<file path="src/rtl/mpi_link_arbiter_if.sv">
// Requester-side and MPI-send-side bundle of the link arbiter.
// The arbiter takes the slave modport; the NoC/DPI glue takes the master modport.
interface mpi_link_arbiter_if #(
  parameter int NUM_PORTS = 3,
  parameter int DATA_W    = 64
);
  localparam int PW = $clog2(NUM_PORTS);

  logic [NUM_PORTS-1:0]        req_valid_i;
  logic [NUM_PORTS*DATA_W-1:0] req_data_i;
  logic [NUM_PORTS-1:0]        req_ready_o;
  logic [NUM_PORTS-1:0]        yummy_i;
  logic                        send_valid_o;
  logic [DATA_W-1:0]           send_data_o;
  logic [PW-1:0]               send_port_o;

  modport master (
    output req_valid_i, req_data_i, yummy_i,
    input  req_ready_o, send_valid_o, send_data_o, send_port_o
  );

  modport slave (
    input  req_valid_i, req_data_i, yummy_i,
    output req_ready_o, send_valid_o, send_data_o, send_port_o
  );
endinterface

</file>
<file path="src/rtl/mpi_link_arbiter.sv">
// Round-robin arbiter sharing one MPI send channel among NUM_PORTS requesters, with
// per-port yummy credits and an idle/run/drain/done lifecycle. Optional MPI_LINK_ARB_ERR_EN adds err_o/err_port_o.

// Per-port credit counter: grant consumes, yummy returns, saturating at CREDITS.
module mpi_link_arbiter_credit #(
  parameter int CREDITS = 4
) (
  input  logic       clk_i,
  input  logic       rst_i,
  input  logic       take_i,
  input  logic       give_i,
  output logic [3:0] credit_o,
  output logic       full_o,
  output logic       nz_o
);
  localparam logic [3:0] MAX = 4'(CREDITS);

  always_ff @(posedge clk_i or posedge rst_i) begin
    if (rst_i)
      credit_o <= MAX;
    else if (take_i && !give_i)
      credit_o <= credit_o - 4'd1;
    else if (give_i && !take_i && credit_o != MAX)
      credit_o <= credit_o + 4'd1;
  end

  assign full_o = (credit_o == MAX);
  assign nz_o   = (credit_o != 4'd0);
endmodule

module mpi_link_arbiter #(
  parameter int NUM_PORTS = 3,
  parameter int DATA_W    = 64,
  parameter int CREDITS   = 4
) (
  input  logic                  clk_i,
  input  logic                  rst_i,
  input  logic                  start_i,
  input  logic                  finalize_i,
  mpi_link_arbiter_if.slave     lnk,
  output logic [1:0]            state_o,
  output logic                  done_o
`ifdef MPI_LINK_ARB_ERR_EN
  ,
  output logic                  err_o,
  output logic [$clog2(NUM_PORTS)-1:0] err_port_o
`endif
);
  localparam int PW = $clog2(NUM_PORTS);

  typedef enum logic [1:0] {IDLE = 2'd0, RUN = 2'd1, DRAIN = 2'd2, DONE = 2'd3} state_e;

  state_e               state_q, state_d;
  logic                 grant_en, yummy_en;
  logic [PW-1:0]        ptr_q;
  logic [NUM_PORTS-1:0] elig, grant, yummy_act, cred_full, cred_nz;
  logic [PW-1:0]        gnt_idx;
  logic                 gnt_any;
  logic [NUM_PORTS-1:0][3:0] credit;

  // ---------------- FSM ----------------
  always_ff @(posedge clk_i or posedge rst_i) begin
    if (rst_i) state_q <= IDLE;
    else       state_q <= state_d;
  end

  always_comb begin
    state_d = state_q;
    unique case (state_q)
      IDLE:  if (finalize_i) state_d = DONE;
             else if (start_i) state_d = RUN;
      RUN:   if (finalize_i) state_d = DRAIN;
      DRAIN: if (&cred_full && !lnk.send_valid_o) state_d = DONE;
      DONE:  state_d = DONE;
      default: state_d = IDLE;
    endcase
  end

  always_comb begin
    grant_en = (state_q == RUN);
    yummy_en = (state_q != IDLE);
    done_o   = (state_q == DONE);
    state_o  = state_q;
  end

  // ---------------- credits ----------------
  assign yummy_act = lnk.yummy_i & {NUM_PORTS{yummy_en}};

  for (genvar p = 0; p < NUM_PORTS; p++) begin : g_cred
    mpi_link_arbiter_credit #(.CREDITS(CREDITS)) u_cred (
      .clk_i    (clk_i),
      .rst_i    (rst_i),
      .take_i   (grant[p]),
      .give_i   (yummy_act[p]),
      .credit_o (credit[p]),
      .full_o   (cred_full[p]),
      .nz_o     (cred_nz[p])
    );
  end

  // ---------------- round-robin pick ----------------
  assign elig = lnk.req_valid_i & cred_nz & {NUM_PORTS{grant_en}};

  always_comb begin
    int idx;
    idx     = 0;
    grant   = '0;
    gnt_idx = '0;
    gnt_any = 1'b0;
    for (int i = 0; i < NUM_PORTS; i++) begin
      idx = int'(ptr_q) + i;
      if (idx >= NUM_PORTS) idx = idx - NUM_PORTS;
      if (!gnt_any && elig[idx]) begin
        gnt_any    = 1'b1;
        gnt_idx    = PW'(idx);
        grant[idx] = 1'b1;
      end
    end
  end

  assign lnk.req_ready_o = grant;

  always_ff @(posedge clk_i or posedge rst_i) begin
    if (rst_i)
      ptr_q <= '0;
    else if (gnt_any)
      ptr_q <= (gnt_idx == PW'(NUM_PORTS - 1)) ? '0 : gnt_idx + 1'b1;
  end

  // ---------------- registered send stage ----------------
  always_ff @(posedge clk_i or posedge rst_i) begin
    if (rst_i) begin
      lnk.send_valid_o <= 1'b0;
      lnk.send_data_o  <= '0;
      lnk.send_port_o  <= '0;
    end else begin
      lnk.send_valid_o <= gnt_any;
      if (gnt_any) begin
        lnk.send_data_o <= lnk.req_data_i[int'(gnt_idx)*DATA_W +: DATA_W];
        lnk.send_port_o <= gnt_idx;
      end
    end
  end

`ifdef MPI_LINK_ARB_ERR_EN
  // A requester must hold valid until granted; a yummy on a full counter is a protocol slip.
  logic [NUM_PORTS-1:0] valid_q, ready_q, drop, ovf, off;
  logic [PW-1:0]        off_idx;

  always_ff @(posedge clk_i or posedge rst_i) begin
    if (rst_i) begin
      valid_q <= '0;
      ready_q <= '0;
    end else begin
      valid_q <= lnk.req_valid_i;
      ready_q <= grant;
    end
  end

  assign drop = valid_q & ~ready_q & ~lnk.req_valid_i;
  assign ovf  = yummy_act & ~grant & cred_full;
  assign off  = drop | ovf;

  always_comb begin
    off_idx = '0;
    for (int i = NUM_PORTS - 1; i >= 0; i--)
      if (off[i]) off_idx = PW'(i);
  end

  always_ff @(posedge clk_i or posedge rst_i) begin
    if (rst_i) begin
      err_o      <= 1'b0;
      err_port_o <= '0;
    end else if (!err_o && |off) begin
      err_o      <= 1'b1;
      err_port_o <= off_idx;
    end
  end
`endif
endmodule

</file>
<file path="src/flat_wrapper.sv">
// flat-port wrapper written by rule: the top's interface ports become plain ports
module mpi_link_arbiter_flat 
#(
  parameter int NUM_PORTS = 3,
  parameter int DATA_W    = 64,
  parameter int CREDITS   = 4
)
  (clk_i, rst_i, start_i, finalize_i, state_o, done_o, lnk_req_valid_i, lnk_req_data_i, lnk_yummy_i, lnk_req_ready_o, lnk_send_valid_o, lnk_send_data_o, lnk_send_port_o);
  mpi_link_arbiter_if #(.NUM_PORTS(NUM_PORTS), .DATA_W(DATA_W)) lnk_i ();
  input  logic clk_i;
  input  logic rst_i;
  input  logic start_i;
  input  logic finalize_i;
  output logic [1:0] state_o;
  output logic done_o;
  input wire logic [$bits(lnk_i.req_valid_i)-1:0] lnk_req_valid_i;
  input wire logic [$bits(lnk_i.req_data_i)-1:0] lnk_req_data_i;
  input wire logic [$bits(lnk_i.yummy_i)-1:0] lnk_yummy_i;
  output wire logic [$bits(lnk_i.req_ready_o)-1:0] lnk_req_ready_o;
  output wire logic [$bits(lnk_i.send_valid_o)-1:0] lnk_send_valid_o;
  output wire logic [$bits(lnk_i.send_data_o)-1:0] lnk_send_data_o;
  output wire logic [$bits(lnk_i.send_port_o)-1:0] lnk_send_port_o;
  assign lnk_i.req_valid_i = lnk_req_valid_i;
  assign lnk_i.req_data_i = lnk_req_data_i;
  assign lnk_i.yummy_i = lnk_yummy_i;
  assign lnk_req_ready_o = lnk_i.req_ready_o;
  assign lnk_send_valid_o = lnk_i.send_valid_o;
  assign lnk_send_data_o = lnk_i.send_data_o;
  assign lnk_send_port_o = lnk_i.send_port_o;
  mpi_link_arbiter #(.NUM_PORTS(NUM_PORTS), .DATA_W(DATA_W), .CREDITS(CREDITS)) u_core (.clk_i(clk_i), .rst_i(rst_i), .start_i(start_i), .finalize_i(finalize_i), .lnk(lnk_i), .state_o(state_o), .done_o(done_o));
endmodule
</file>
<file path="config.mk">
export PLATFORM = asap7
export DESIGN_NAME = mpi_link_arbiter_flat
export DESIGN_NICKNAME = d
export VERILOG_FILES = /design/src/rtl/mpi_link_arbiter_if.sv /design/src/rtl/mpi_link_arbiter.sv /design/src/flat_wrapper.sv
export SDC_FILE = /design/constraint.sdc
export NUM_CORES = 1
export LEC_CHECK = 0
export BUFFER_PORTS_ARGS = -buffer_cell BUFx2_ASAP7_75t_R
export CAP_MARGIN = 10
export CORE_ASPECT_RATIO = 1.75
export CORE_UTILIZATION = 52
export CORNER = BC
export CTS_CLUSTER_DIAMETER = 5
export DETAILED_ROUTE_END_ITERATION = 7
export GPL_ROUTABILITY_DRIVEN = 0
export PLACE_DENSITY_LB_ADDON = 0.2
export REMOVE_ABC_BUFFERS = 1
export SLEW_MARGIN = 20
export SYNTH_ARGS = -nofsm -noshare
export SYNTH_HDL_FRONTEND = slang
export SYNTH_SLANG_ARGS = --single-unit
export TNS_END_PERCENT = 20
</file>
<file path="constraint.sdc">
# times in ps, capacitances in fF
create_clock -name clk_i -period 1090 [get_ports clk_i]
set_input_delay 327 -clock clk_i [delete_from_list [all_inputs] [get_ports clk_i]]
set_output_delay 327 -clock clk_i [all_outputs]
set_load 1 [all_outputs]
</file>
==> reports/qor.yml <==
worstPathCellList: "BUFx2 > INVx1 > OR4x1 > OR3x1 > NAND3x1 > INVx1 > BUFx2"
hpwl_um: 1570
crit_arrival_ps: 548
route.m4.wl_um: 234
required_ps: 763
tightest_slew_ps: 224.7
crit_fanout: 33
hold_buffers: 0
grt_pass1_vias: 6626
status: "completed"
fin_crit_sh_pct: 80.27
critical_path_buf_inv_count: 4
hold_viol_final: 0
ant_nets: 0
clock_latency_ps: 48
drt-initial-drc-count: 186
powerDensity_nw_per_um2: 3134
hold_path.class: "flip-flop to flip-flop"
avgViaCountPerCell: 6.852
worst_slew_margin_rel_pct: 29.78
final-instance-count-excl-fill: 945
place_ws_ps: 218.5
synth_flop_cell: "DFFASRHQNx1"
yosys_warnings: 1
syn_to_final_growth_pct: 34.22
cts_tree: "built"
skew_ps: 3.693
clock-sinks: 82
max_freq_mhz: 1143
tns_ps: 0
pwr-share-comb_pct: 31.3
m3_length_um: 1005
cts_root_buffer: "BUFx4"
firstDrtPassIters: 4
p_leak_uw: 0.04502
slowest_delay_ps: 88
core_um2: 136.3
avgSynthCellArea_um2: 0.1422
crit_start: "lnk_req_valid_i[2]"
reg2reg_from: "u_core.state_o[1]"
start_kind: "input port"
topRoutingLayerUsed: "M5"
dp.cells: 929
die_area_um2: 191.3
yosysSeqAreaShare_pct: 43.19
die_w_um: 10.89
wirelength_um: 1996
drc: 0
htree_levels: 3
rsz0062_at_grt: "no"
p_sw_uw: 92.14
pwr-share-seq_pct: 42.5
setup_slack_ps: 215.1
final_core_util_pct: 70.87
drive_gt1_share_pct: 46.69
cts-resized-gates: 0
power.internal_uw: 210.6
min_from: "u_core.lnk.send_port_o[1]"
n_antenna_cell: 0
slew_viol_final: 0
p_clk_share_pct: 26.2
vias: 6475
grt_pass1_wl_um: 3076
async_flop_share_pct: 100.0
pin_count: 275
synthCells: 506
nets: 1029
synth_cell_types: 35
clockBufferDepth: 2
drv_cap: 0
crit_slowest_cell: "OR3x1"
initial_core_util_pct: 52.80
grt_overflow_total: 0
wire_per_inst_um: 2.112
synth-seq-cells: 82
crit_path_end_kind: "output pin"
syn_area_um2: 71.97
grt_max_degree: 70
post-cts-setup-buffers: 0
port_buffers: 274
track_usage_pct: 12.53
hold_ws_ps: 48.02
nFillCells: 815
finalSetupViolCount: 0
wl_m2_um: 558
row_count: 57
crit_family: "simple AND/OR/NAND/NOR gates"
period_needed_ps: 874.9
switching_share_pct: 30.43
layout_commonest_cell: "BUFx2"
final_cell_mix: "BUFx2, INVx1, DFFASRHQNx1, TIEHIx1, AO21x1"
clk_pin_slew_ps: 17
vdd_ir_drop_max_mv: 1.121
cts_buffers: 9
die_height_um: 17.56
crit_type: "input port to output pin"
layer usage:
| layer | GRT usage [%] | vias up |
|---|---|---|
| M6 | 0 | 0 |
| M7 | 0 | - |
| M4 | 5.409 | 179 |
| M3 | 26.46 | 559 |
| M5 | 7.914 | 0 |
| M2 | 21.84 | 3330 |
| M1 | - | 2407 |
cells by family (layout without fill, tap and decap cells):
group,count (synthesis),after routing,share of synthesized area (%)
flops,82,82,43.19
simple gates,117,117,14.79
buf+inv,140,384,11.89
xor+xnor,11,11,2.451
other cells,1,82,0.06078
compound gates,154,154,27.33
fa+ha+maj,1,1,0.2836
power by group through the flow:
stage | Clock [uW] | Combinational [uW] | Sequential (uW)
6_report | 79.4 | 94.7 | 129
3_3_place_gp | 0 | 92.6 | 130
3_5_place_dp | 0 | 94.0 | 131
4_1_cts | 79.5 | 94.5 | 128
2_1_floorplan | 0 | 64.2 | 129
5_1_grt | 82.8 | 98.5 | 130
sequential cells by signal, summed over array words and instances (netlist names):
signal                         cells
u_core.lnk.send_data_o            64
u_core.lnk.send_port_o             2
u_core.g_cred.u_cred.credit_o     12
u_core.lnk.send_valid_o            1
u_core.ptr_q                       1
u_core.state_o                     2
cells in the mapped netlist (3+ instances only):
library cell / count / area share [%]
BUFx12f: 3 / 1.1
INVx1: 86 / 5.2
AND2x2: 7 / 0.85
XNOR2x2: 10 / 2.2
AOI211x1: 3 / 0.73
OR5x1: 3 / 0.49
OR4x1: 4 / 0.57
OR3x1: 6 / 0.73
BUFx2: 38 / 3.8
BUFx3: 8 / 0.97
NAND2x1: 7 / 0.85
AO222x2: 64 / 16
OA21x2: 3 / 0.43
AO21x1: 76 / 9.2
AND4x1: 7 / 0.99
DFFASRHQNx1: 82 / 43
AND3x1: 73 / 8.9
NOR2x1: 5 / 0.61
final timing paths:
path | to | slack, ps | cells past startpoint
worst max-delay path | lnk_req_ready_o[0] | 215 | 7
worst min-delay path | u_core.lnk.send_port_o[1] | 48 | 2
worst max register to register | u_core.lnk.send_data_o[26] | 703 | 7
worst min register to register | u_core.lnk.send_port_o[1] | 48 | 2
max in group asynchronous | u_core.g_cred[2].u_cred.credit_o[2] | 659 | 3
min in group asynchronous | u_core.lnk.send_data_o[43] | 293 | 2
through the flow:
| stage | instance area, um2 | total power, uW |
|---|---|---|
| final | 96.59 | 302.8 |
| after CTS | 96.59 | 302.4 |
| after detailed placement | 94.68 | 224.9 |
| after global placement | 94.68 | 222.6 |
| after floorplan | 70.84 | 193.2 |
| after global routing | 96.59 | 310.9 |
worst reg2reg max path: stages, from the launching register on:
cell,delay [ps]
DFFASRHQNx1,64
INVx3,17
OR4x1,37
OR3x1,88
NAND2x2,36
BUFx3,53
AO21x1,59
AO222x2,21
area by class of cell:
class / instances / area [um2] / share of cell area (%)
Clock buffer: 13 / 1.691 / 1.751
Timing Repair Buffer: 280 / 20.50 / 21.22
Tap cell: 114 / 3.324 / 3.442
Sequential cell: 82 / 31.08 / 32.18
Inverter: 88 / 3.907 / 4.045
Clock inverter: 3 / 0.2187 / 0.2264
Tie cell: 82 / 3.587 / 3.713
Multi-Input combinational cell: 283 / 32.28 / 33.42
Note: power is estimated with default switching activity, not from simulation.
